===== src/rtl/seq_divider.sv =====
// Sequential unsigned divider: DW-bit dividend by VW-bit divisor, restoring
// shift-subtract, one quotient bit per clock with a start/busy/done handshake.
module seq_divider #(
  parameter int DW = 32,
  parameter int VW = 16
) (
  input  logic          clk,
  input  logic          rst_n,
  input  logic          start,
  input  logic [DW-1:0] a,
  input  logic [VW-1:0] b,
  output logic          busy,
  output logic          done,
  output logic [DW-1:0] quotient,
  output logic [VW-1:0] remainder,
  output logic          dbz
);

  localparam int CW = $clog2(DW);

  typedef enum logic [1:0] {IDLE, CALC, DONE} state_t;

  state_t        state;
  logic [CW-1:0] cnt;
  logic [VW:0]   rem_q;
  logic [DW-1:0] dvd_q;
  logic [VW-1:0] dvs_q;

  // One restoring step: bring in the next dividend bit, try to subtract the
  // divisor; the extra MSB of trial is the borrow that says "restore".
  logic [VW:0]   shifted;
  logic [VW+1:0] trial;
  logic          neg;
  logic [VW:0]   rem_next;
  logic [DW-1:0] dvd_next;

  always_comb begin
    shifted  = {rem_q[VW-1:0], dvd_q[DW-1]};
    trial    = {1'b0, shifted} - {2'b00, dvs_q};
    neg      = trial[VW+1];
    rem_next = neg ? shifted : trial[VW:0];
    dvd_next = {dvd_q[DW-2:0], ~neg};
  end

  always_ff @(posedge clk or negedge rst_n) begin
    if (!rst_n) begin
      state     <= IDLE;
      cnt       <= '0;
      rem_q     <= '0;
      dvd_q     <= '0;
      dvs_q     <= '0;
      busy      <= 1'b0;
      done      <= 1'b0;
      quotient  <= '0;
      remainder <= '0;
      dbz       <= 1'b0;
    end else begin
      unique case (state)
        IDLE: begin
          done <= 1'b0;
          if (start) begin
            dvd_q <= a;
            dvs_q <= b;
            rem_q <= '0;
            cnt   <= '0;
            if (b == '0) begin
              // No iterations: publish the saturated result straight away.
              quotient  <= '1;
              remainder <= a[VW-1:0];
              dbz       <= 1'b1;
              done      <= 1'b1;
              state     <= DONE;
            end else begin
              busy  <= 1'b1;
              state <= CALC;
            end
          end
        end
        CALC: begin
          rem_q <= rem_next;
          dvd_q <= dvd_next;
          cnt   <= cnt + 1'b1;
          if (cnt == CW'(DW-1)) begin
            // Remainder is always < divisor, so the top bit is zero here.
            quotient  <= dvd_next;
            remainder <= rem_next[VW-1:0];
            dbz       <= 1'b0;
            busy      <= 1'b0;
            done      <= 1'b1;
            state     <= DONE;
          end
        end
        DONE: begin
          done  <= 1'b0;
          state <= IDLE;
        end
        default: begin
          busy  <= 1'b0;
          done  <= 1'b0;
          state <= IDLE;
        end
      endcase
    end
  end

endmodule


===== config.mk =====
export PLATFORM = asap7
export DESIGN_NAME = seq_divider
export DESIGN_NICKNAME = d
export VERILOG_FILES = /design/src/rtl/seq_divider.sv
export SDC_FILE = /design/constraint.sdc
export NUM_CORES = 1
export LEC_CHECK = 0
export BUFFER_PORTS_ARGS = -buffer_cell BUFx4_ASAP7_75t_R
export CAP_MARGIN = 0
export CORE_MARGIN = 1
export CORE_UTILIZATION = 50
export CORNER = BC
export CTS_BUF_LIST = BUFx4_ASAP7_75t_R BUFx8_ASAP7_75t_R
export CTS_CLUSTER_SIZE = 28
export DETAILED_ROUTE_END_ITERATION = 8
export GPL_TIMING_DRIVEN = 1
export PLACE_DENSITY = 0.74
export REMOVE_ABC_BUFFERS = 1
export SYNTH_ARGS = -nofsm -noshare
export SYNTH_HDL_FRONTEND = slang
export SYNTH_SLANG_ARGS = --single-unit

===== constraint.sdc =====
# times in ps, capacitances in fF
create_clock -name clk -period 290 [get_ports clk]
set_clock_uncertainty 20 [all_clocks]
set_input_delay 29 -clock clk [delete_from_list [all_inputs] [get_ports clk]]
set_output_delay 29 -clock clk [all_outputs]
set_load 2 [all_outputs]

==> impl_metrics.py, run 1 <==
metrics = {
    "floorplanning": {
        "die_width_um": 16.2,
        "die_footprint_sq_um": 262,
        "starting_density_of_the_core": 0.506,
        "die-height_um": 16.2,
        "io_pins": 102,
        "fp.coreArea_sq_um": 199,
        "rows": 52,
    },
    "setup_path": {
        "setup.worst_path.class": "flop to flop",
        "timing.critical_path.to_type": "flop",
        "path_max_fanout": 3,
        "critPathSlowestCell": "DFFASRHQNx1",
        "crit_path_start_kind": "flop",
        "critical_path_arrival_ps": 310,
        "cpPeakStageDelay_ps": 47,
        "critical_path.cell_chain": "INVx1, AND2x4, FAx1, MAJx2, OA211x2, OA211x2, AO21x1, XOR2x2, AND2x4, AO21x1",
        "crit_family": "compound AO/OA/AOI/OAI gates",
        "timing.critical_path.required_ps": 312,
        "buf_inv_stages_crit_path": 1,
    },
    "layout": {
        "fraction_of_final_layout_cells_sized_beyond_drive_strength_1": 0.417,
        "diodes": 0,
        "final_core_utilization": 0.673,
        "design.final.nets": 1094,
        "layout.filler_cells": 960,
        "finalInstanceArea_sq_um": 134,
        "area.growth.synth_to_final_pct": 33.0,
    },
    "routing": {
        "m4WireLength_um": 212,
        "wire_per_inst_um": 1.99,
        "route.vias.total": 8084,
        "avgViaCountPerCell": 6.98,
        "first_pass_iters": 4,
        "route.layer.m2.wl_um": 816,
        "drc": 0,
        "routed_wl_mm": 2.31,
        "m3_length_mm": 1.21,
        "ant_nets": 0,
        "initialDrtViolationCount": 270,
    },
    "clocking": {
        "cts.sinks": 122,
        "clock_tree.htree_level_count": 4,
        "clk-insertion-delay-late_ps": 58,
        "tritoncts_clock_tree": "done",
        "cts-buffers-inserted": 17,
        "worst_setup_hold_path_clk_slew_ps": 12,
        "cts_buffer_depth": 2,
        "cts-root-buf": "BUFx4",
    },
    "synthesis": {
        "syn-mean-instance-area_sq_um": 0.149,
        "post_synth_instance_area_sq_um": 100,
        "synthesis.instances": 674,
        "yosys_register_bits": 122,
        "synth-seq-area-share": 0.460,
        "distinct_cells_synth": 42,
        "ys.warnings.count": 1,
    },
    "timing": {
        "worstMarginPinSlew_ps": 143,
        "timing.max_slew.rel_slack": 0.554,
        "slew_violations": 0,
        "final-hold-violation-count": 0,
        "final.min_clock_period_ps": 288,
        "setup_viol": 0,
        "ratio_of_final_minimum_period_to_clock_period": 0.993,
        "max_clock_freq_mhz": 3470,
    },
    "grt": {
        "grt_max_degree": 52,
        "grt_pass1_wl_mm": 3.72,
        "grt_pass1_vias": 7590,
        "global_route.usage.total": 0.109,
        "gr-total-overflow": 0,
    },
    "place": {
        "gp_congestion": 0.590,
        "buffer_ports.inserted": 101,
        "dp.final_hpwl_mm": 1.64,
        "dpl_cell_area_sq_um": 121,
    },
    "outcome": {
        "outcome": "finished, final reports clean",
    },
    "power": {
        "irDropWorstVdd_mv": 9.73,
        "leakage_nw": 71.0,
        "total_power_density_per_cell_area_mw_per_mm2": 37900,
    },
    "flow_run": {
        "number_of_max_cap_violations": 0,
    },
    "worst_hold_path": {
        "worst_hold_path_type": "primary input to flop",
    },
}
==> metrics by stage <==
step / cells / setup WS (ps) / setup TNS, ps / total power, mW / hold WS (ps)
after floorplan: 757 / -329 / -14971 / 3.72 / -7.90
after global placement: 1008 / 3.56 / 0 / 4.34 / 18.2
after detailed placement: 1008 / 0.876 / 0 / 4.38 / 18.6
after CTS: 1151 / 3.92 / 0 / 5.02 / 0.402
after global routing: 1158 / -1.84 / -3.01 / 5.22 / 1.70
final: 1158 / 1.92 / 0 / 5.06 / 3.68
==> area by class of cell <==
cell class / count / area, sq um / area share
tap: 104 / 3.03 / 0.0227
clock inverter: 11 / 0.875 / 0.00655
inverter: 77 / 3.38 / 0.0253
sequential: 122 / 46.2 / 0.346
tie: 122 / 5.34 / 0.0399
multi-input combinational: 437 / 48.0 / 0.359
timing repair buffer: 265 / 23.4 / 0.175
clock buffer: 20 / 3.28 / 0.0245
==> kinds of logic after synthesis <==
group | Yosys count | synth area share
fa+ha+maj | 3 | 0.00464
xor+xnor | 27 | 0.0437
simple gates | 163 | 0.146
compound gates | 243 | 0.281
other cells | 1 | 0.000435
buf+inv | 115 | 0.0640
flops | 122 | 0.460
==> power breakdown <==
| part | internal, mW | switching [mW] |
|---|---|---|
| combinational | 1.57 | 1.50 |
| clock | 0.310 | 0.265 |
| sequential | 1.11 | 0.295 |
==> synthesized netlist by cell type, drive strengths merged <==
cell | count | area (sq um)
DFFASRHQN | 122 | 46.2
INV | 77 | 3.37
AO21 | 53 | 4.64
AOI21 | 52 | 6.07
OA211 | 45 | 5.25
NAND2 | 41 | 3.65
BUF | 38 | 3.06
AND2 | 32 | 2.86
AND3 | 31 | 2.71
NOR2 | 25 | 2.19
XNOR2 | 21 | 3.43
AOI22 | 20 | 2.92
OA21 | 16 | 1.63
OR2 | 15 | 1.31
AO32 | 14 | 1.63
OAI21 | 13 | 1.52
AO221 | 8 | 1.18
AO22 | 8 | 1.05
OR3 | 7 | 0.627
XOR2 | 6 | 0.962
AND4 | 5 | 0.510
OAI22 | 5 | 0.729
OR4 | 4 | 0.408
AOI211 | 3 | 0.525
MAJ | 2 | 0.262
OA22 | 2 | 0.292
OR5 | 2 | 0.233
AO31 | 1 | 0.233
AOI221 | 1 | 0.204
FA | 1 | 0.204
NOR3 | 1 | 0.160
OA222 | 1 | 0.175
OA31 | 1 | 0.219
TIEHI | 1 | 0.0437
==> what timing repair did <==
item / 4_1_cts / 5_1_grt
hold endpoints to repair: 102 / 7
setup buffers: 0 / 3
endpoints found under the setup margin: 0 / 9
resized for setup: 0 / 3
hold buffers: 112 / 3
==> final timing paths <==
check,start,end,slack [ps],depth (start not counted)
min in group asynchronous,rst_n,dvd_q[12],9,5
min,a[15],dvd_q[15],4,5
max,dvs_q[0],rem_q[12],2,10
max reg2reg,dvs_q[0],rem_q[12],2,10
max in group asynchronous,rst_n,rem_q[12],180,5
min reg2reg,quotient[14],quotient[14],19,1
==> cell usage in the layout, fill, tap and decap left out, drive strengths merged, types with 14 or more instances in the layout <==
| cell | count |
|---|---|
| AND2 | 32 |
| AND3 | 31 |
| AO21 | 53 |
| AO32 | 14 |
| AOI21 | 52 |
| AOI22 | 20 |
| BUF | 285 |
| DFFASRHQN | 122 |
| INV | 88 |
| NAND2 | 42 |
| NOR2 | 25 |
| OA21 | 16 |
| OA211 | 45 |
| OR2 | 15 |
| TIEHI | 122 |
| XNOR2 | 21 |
==> worst register-to-register path, stage delays in order (launching register included) <==
cell and delay, ps:
DFFASRHQNx1 47, INVx1 15, AND2x4 18, FAx1 18, MAJx2 28, OA211x2 24, OA211x2 28, AO21x1 20
XOR2x2 25, AND2x4 14, AO21x1 14
==> routing by layer <==
layer | global-route usage | vias to the layer above | share of wire
M7 | 0 | - | 0
M6 | 0 | 0 | 0
M5 | 0.0304 | 0 | 0.029
M4 | 0.0220 | 82 | 0.092
M3 | 0.231 | 559 | 0.52
M2 | 0.247 | 4480 | 0.35
M1 | - | 2963 | -
==> flip-flops by register name, summed over array words and instances (netlist names) <==
register,flops
quotient,32
done,1
remainder,16
dbz,1
rem_q,16
busy,1
cnt,5
dvs_q,16
state,2
dvd_q,32
Note: power is estimated with default switching activity, not from simulation.
==> run 2, diff against run 1 <==
--- a/config.mk
+++ b/config.mk
@@ -15,7 +15,9 @@
 export DETAILED_ROUTE_END_ITERATION = 8
 export GPL_TIMING_DRIVEN = 1
 export PLACE_DENSITY = 0.74
+export RECOVER_POWER = 50
 export REMOVE_ABC_BUFFERS = 1
+export SKIP_CTS_REPAIR_TIMING = 1
 export SYNTH_ARGS = -nofsm -noshare
 export SYNTH_HDL_FRONTEND = slang
 export SYNTH_SLANG_ARGS = --single-unit
==> impl_metrics.py, run 2 (synthesis gave the netlist of run 1 again) <==
metrics = {
    "setup_path": {
        "reg2reg_from": "dvs_q[0]",
        "timing.critical_path.to_type": "flop",
        "timing.critical_path.required_ps": 312,
        "timing.reg2reg.setup_slack_ps": 3,
        "worst_r2r_path_depth": 10,
        "crit_path_start_kind": "flop",
        "path_max_fanout": 3,
        "setup.worst_path.class": "flop to flop",
        "critical_path_arrival_ps": 309,
        "rr_endpoint": "rem_q[12]",
    },
    "place": {
        "gp_congestion": 0.590,
        "buffer_ports.inserted": 101,
        "dpl_cell_area_sq_um": 121,
        "dp.final_hpwl_mm": 1.64,
        "placedCellCount": 1008,
    },
    "clocking": {
        "clk-insertion-delay-late_ps": 58,
        "cts_buffer_depth": 2,
        "cts-buffers-inserted": 17,
        "cts.sinks": 122,
        "tritoncts_clock_tree": "done",
        "cts-root-buf": "BUFx4",
        "clock_tree.htree_level_count": 4,
        "worst_setup_hold_path_clk_slew_ps": 12,
    },
    "power": {
        "netSwitchingFraction": 0.407,
        "power_frac_comb": 0.609,
        "power.share.sequential": 0.278,
        "p_int_mw": 3.00,
        "net-switching-power_mw": 2.06,
        "power.share.clock": 0.113,
        "leakage_nw": 70.9,
        "irDropWorstVdd_mv": 9.85,
        "total_power_density_per_cell_area_mw_per_mm2": 37900,
    },
    "floorplanning": {
        "starting_density_of_the_core": 0.506,
        "io_pins": 102,
        "rows": 52,
        "fp.coreArea_sq_um": 199,
        "die-height_um": 16.2,
        "die_width_um": 16.2,
        "die_footprint_sq_um": 262,
    },
    "routing": {
        "route.vias.total": 8048,
        "m4WireLength_um": 232,
        "avgViaCountPerCell": 6.95,
        "ant_nets": 0,
        "wire_per_inst_um": 1.97,
        "m3_length_mm": 1.19,
        "route.layer.m2.wl_um": 793,
        "first_pass_iters": 4,
        "routed_wl_mm": 2.28,
        "drc": 0,
        "initialDrtViolationCount": 270,
    },
    "flow_run": {
        "number_of_max_cap_violations": 0,
    },
    "layout": {
        "fraction_of_final_layout_cells_sized_beyond_drive_strength_1": 0.418,
        "top_regs": "dvd_q: 32 flops, quotient: 32 flops",
        "most_frequent_cells_in_the_layout": "122 x DFFASRHQNx1, 122 x TIEHIx1, 117 x BUFx2",
        "finalInstanceArea_sq_um": 134,
        "area.growth.synth_to_final_pct": 32.9,
        "layout.cells.non_filler": 1158,
        "design.final.nets": 1094,
        "diodes": 0,
    },
    "grt": {
        "grt_pass1_wl_mm": 3.50,
        "gr-total-overflow": 0,
        "global_route.usage.total": 0.102,
        "grt_pass1_vias": 7006,
        "grt_max_degree": 52,
    },
    "worst_hold_path": {
        "worst_hold_path_type": "primary input to flop",
        "hold-path-cell-count": 5,
        "worst_hold_path.endpoint": "dvd_q[15]",
        "min_from": "a[15]",
    },
    "timing": {
        "setup_viol": 0,
        "slew_violations": 0,
        "fin_tns_setup_ps": 0,
        "max_clock_freq_mhz": 3480,
        "final.min_clock_period_ps": 287,
        "final-hold-violation-count": 0,
        "ratio_of_final_minimum_period_to_clock_period": 0.990,
        "timing.max_slew.rel_slack": 0.455,
        "worstMarginPinSlew_ps": 174,
    },
    "outcome": {
        "outcome": "finished, final reports clean",
    },
}
run 2: layer usage:
| layer | part of all wire | GRT usage |
|---|---|---|
| M7 | 0 | 0 |
| M6 | 0 | 0 |
| M5 | 0.029 | 0.0332 |
| M4 | 0.10 | 0.0230 |
| M3 | 0.52 | 0.210 |
| M2 | 0.35 | 0.235 |
run 2: through the flow:
step / hold WS [ps] / setup slack [ps] / utilization / power, mW
floorplan: -7.90 / -329 / - / 3.72
global placement: 18.2 / 3.56 / 0.607 / 4.34
detailed placement: 18.6 / 0.876 / 0.607 / 4.38
CTS: -37.7 / 3.92 / 0.628 / 4.95
global route: 1.34 / -1.31 / 0.672 / 5.23
finish: 3.81 / 3.03 / 0.672 / 5.06
run 2: worst max-delay path by stage:
stage | start | end | slack [ps] | cells past startpoint
after floorplan | state[0] | remainder[3] | -329 | 6
after global placement | b[13] | remainder[12] | 4 | 10
after detailed placement | b[13] | remainder[12] | 0.9 | 10
after CTS | rem_q[3] | dvd_q[0] | 4 | 9
after global routing | dvs_q[0] | rem_q[14] | -1 | 11
final | dvs_q[0] | rem_q[12] | 3 | 10
run 2: area by class of cell:
cell class | count | area, sq um
Tap cell | 104 | 3.03
Tie cell | 122 | 5.34
Timing Repair Buffer | 266 | 23.4
Fill cell | 971 | 65.1
Clock buffer | 20 | 3.28
Inverter | 77 | 3.38
Multi-Input combinational cell | 436 | 48.0
Clock inverter | 11 | 0.875
Sequential cell | 122 | 46.2
run 2: power by group through the flow:
stage	Combinational, mW	Sequential, mW	Clock, mW
global placement	2.92	1.41	0
detailed placement	2.95	1.42	0
finish	3.08	1.41	0.574
floorplan	2.31	1.41	0
CTS	2.96	1.41	0.579
global route	3.20	1.43	0.599
run 2: critical path: stages, from the launching register on:
cell         delay (ps)
DFFASRHQNx1          47
INVx1                15
AND2x4               18
FAx1                 18
MAJx2                28
OA211x2              24
OA211x2              28
AO21x1               19
XOR2x2               24
AND2x4               14
AO21x1               14
==> run 3, diff against run 2 <==
--- a/config.mk
+++ b/config.mk
@@ -14,7 +14,7 @@
 export CTS_CLUSTER_SIZE = 28
 export DETAILED_ROUTE_END_ITERATION = 8
 export GPL_TIMING_DRIVEN = 1
-export PLACE_DENSITY = 0.74
+export PLACE_DENSITY_LB_ADDON = 0.15
 export RECOVER_POWER = 50
 export REMOVE_ABC_BUFFERS = 1
 export SKIP_CTS_REPAIR_TIMING = 1
==> constraint.sdc (replaced) <==
# times in ps, capacitances in fF
create_clock -name clk -period 290 [get_ports clk]
set_clock_uncertainty 20 [all_clocks]
set_input_delay 87 -clock clk [delete_from_list [all_inputs] [get_ports clk]]
set_output_delay 87 -clock clk [all_outputs]
set_load 2 [all_outputs]
==> impl_metrics.py, run 3 (synthesis gave the netlist of run 1 again) <==
metrics = {
    "layout": {
        "fraction_of_final_layout_cells_sized_beyond_drive_strength_1": 0.352,
        "most_frequent_cells_in_the_layout": "122 x DFFASRHQNx1, 122 x TIEHIx1, 101 x BUFx4",
        "top_regs": "dvd_q: 32 flops, quotient: 32 flops",
        "area.growth.synth_to_final_pct": 25.3,
        "diodes": 0,
        "design.final.nets": 986,
    },
    "clocking": {
        "clk-insertion-delay-late_ps": 57,
        "cts.sinks": 122,
        "tritoncts_clock_tree": "done",
        "cts_buffer_depth": 2,
        "cts-buffers-inserted": 17,
        "cts-root-buf": "BUFx4",
        "worst_setup_hold_path_clk_slew_ps": 13,
        "clock_tree.htree_level_count": 4,
    },
    "timing": {
        "rsz0062_at_grt": "no",
        "worst_slack_ps": 3.31,
        "timing.max_slew.rel_slack": 0.564,
        "worstMarginPinSlew_ps": 140,
        "ratio_of_final_minimum_period_to_clock_period": 0.989,
        "slew_violations": 0,
        "setup_viol": 0,
        "final-hold-violation-count": 0,
        "fin_tns_setup_ps": 0,
        "max_clock_freq_mhz": 3490,
        "final.min_clock_period_ps": 287,
    },
    "floorplanning": {
        "die-height_um": 16.2,
        "io_pins": 102,
        "starting_density_of_the_core": 0.506,
        "die_width_um": 16.2,
        "fp.coreArea_sq_um": 199,
        "die_footprint_sq_um": 262,
        "rows": 52,
    },
    "routing": {
        "avgViaCountPerCell": 7.21,
        "initialDrtViolationCount": 161,
        "first_pass_iters": 4,
        "drc": 0,
        "route.vias.total": 7570,
        "routed_wl_mm": 2.20,
        "ant_nets": 0,
        "wire_per_inst_um": 2.09,
    },
    "worst_hold_path": {
        "worst_hold_path_type": "flop to flop",
    },
    "place": {
        "buffer_ports.inserted": 101,
        "place_worst_setup_slack_ps": -47.4,
        "dp.final_hpwl_mm": 1.64,
        "gp_congestion": 0.571,
    },
    "power": {
        "irDropWorstVdd_mv": 10.1,
        "total_power_density_per_cell_area_mw_per_mm2": 39800,
        "leakage_nw": 66.4,
    },
    "setup_path": {
        "path_max_fanout": 17,
        "critical_path_arrival_ps": 315,
        "crit_path_start_kind": "primary input",
        "timing.critical_path.required_ps": 318,
        "setup.worst_path.class": "primary input to flop",
        "timing.critical_path.to_type": "flop",
    },
    "grt": {
        "grt_pass1_wl_mm": 3.54,
        "gr-total-overflow": 0,
        "global_route.usage.total": 0.104,
        "grt_max_degree": 49,
        "grt_pass1_vias": 7200,
    },
    "outcome": {
        "outcome": "finished, final reports clean",
    },
    "flow_run": {
        "number_of_max_cap_violations": 0,
    },
}
[run 3: changes by cell type in the layout (fill, tap and decap cells not counted), sizes merged]
cell  previous run  this run
BUF            286       178
[run 3: cell type report]
type | count | area [sq um]
tap | 104 | 3.03
fill | 1049 | 72.8
clock buffer | 20 | 3.43
inverter | 77 | 3.38
sequential | 122 | 46.2
multi-input combinational | 436 | 48.0
timing repair buffer | 158 | 15.6
clock inverter | 11 | 0.860
tie | 122 | 5.34
[run 3: per-layer routing]
metal  routed length, um  track usage  vias to the layer above
M4                   221       0.0235                       83
M3                  1110        0.211                      505
M7                     0            0                        -
M5                    82       0.0341                        3
M6                     0            0                        0
M1                     -            -                     2746
M2                   779        0.240                     4233
[run 3: power by group]
| part | total [mW] | switching [mW] | internal [mW] | leakage (nW) |
|---|---|---|---|---|
| combinational | 3.01 | 1.47 | 1.54 | 48.4 |
| clock | 0.586 | 0.262 | 0.323 | 3.57 |
| sequential | 1.42 | 0.306 | 1.11 | 14.5 |
| total | 5.01 | 2.04 | 2.97 | 66.4 |
[run 3: path summary, 6_finish.rpt]
kind                       depth (start not counted)          from  slack (ps)           end
max                                                9         b[13]           3  quotient[31]
min                                                1  quotient[13]          19  quotient[13]
max reg2reg                                        9      rem_q[4]           8      rem_q[0]
min reg2reg                                        1  quotient[13]          19  quotient[13]
max in group asynchronous                          2         rst_n         129      dvs_q[3]
min in group asynchronous                          1         rst_n          26     dvd_q[11]
[run 3: stage by stage]
stage	instance area, sq um	power (mW)	hold slack (ps)	std cells	utilization
2_1_floorplan	103	3.72	17.2	757	-
3_3_place_gp	121	4.35	18.4	1010	0.608
3_5_place_dp	121	4.38	18.5	1010	0.608
4_1_cts	125	4.97	18.8	1041	0.630
5_1_grt	126	5.18	19.5	1050	0.634
6_report	126	5.01	18.5	1050	0.634
[run 3: critical path, stage by stage]
cell and delay [ps]:
BUFx4 16, OR4x1 26, OR5x1 37, OA211x2 26
OR3x2 37, INVx1 20, BUFx3 28, AND3x1 23
AOI21x1 7
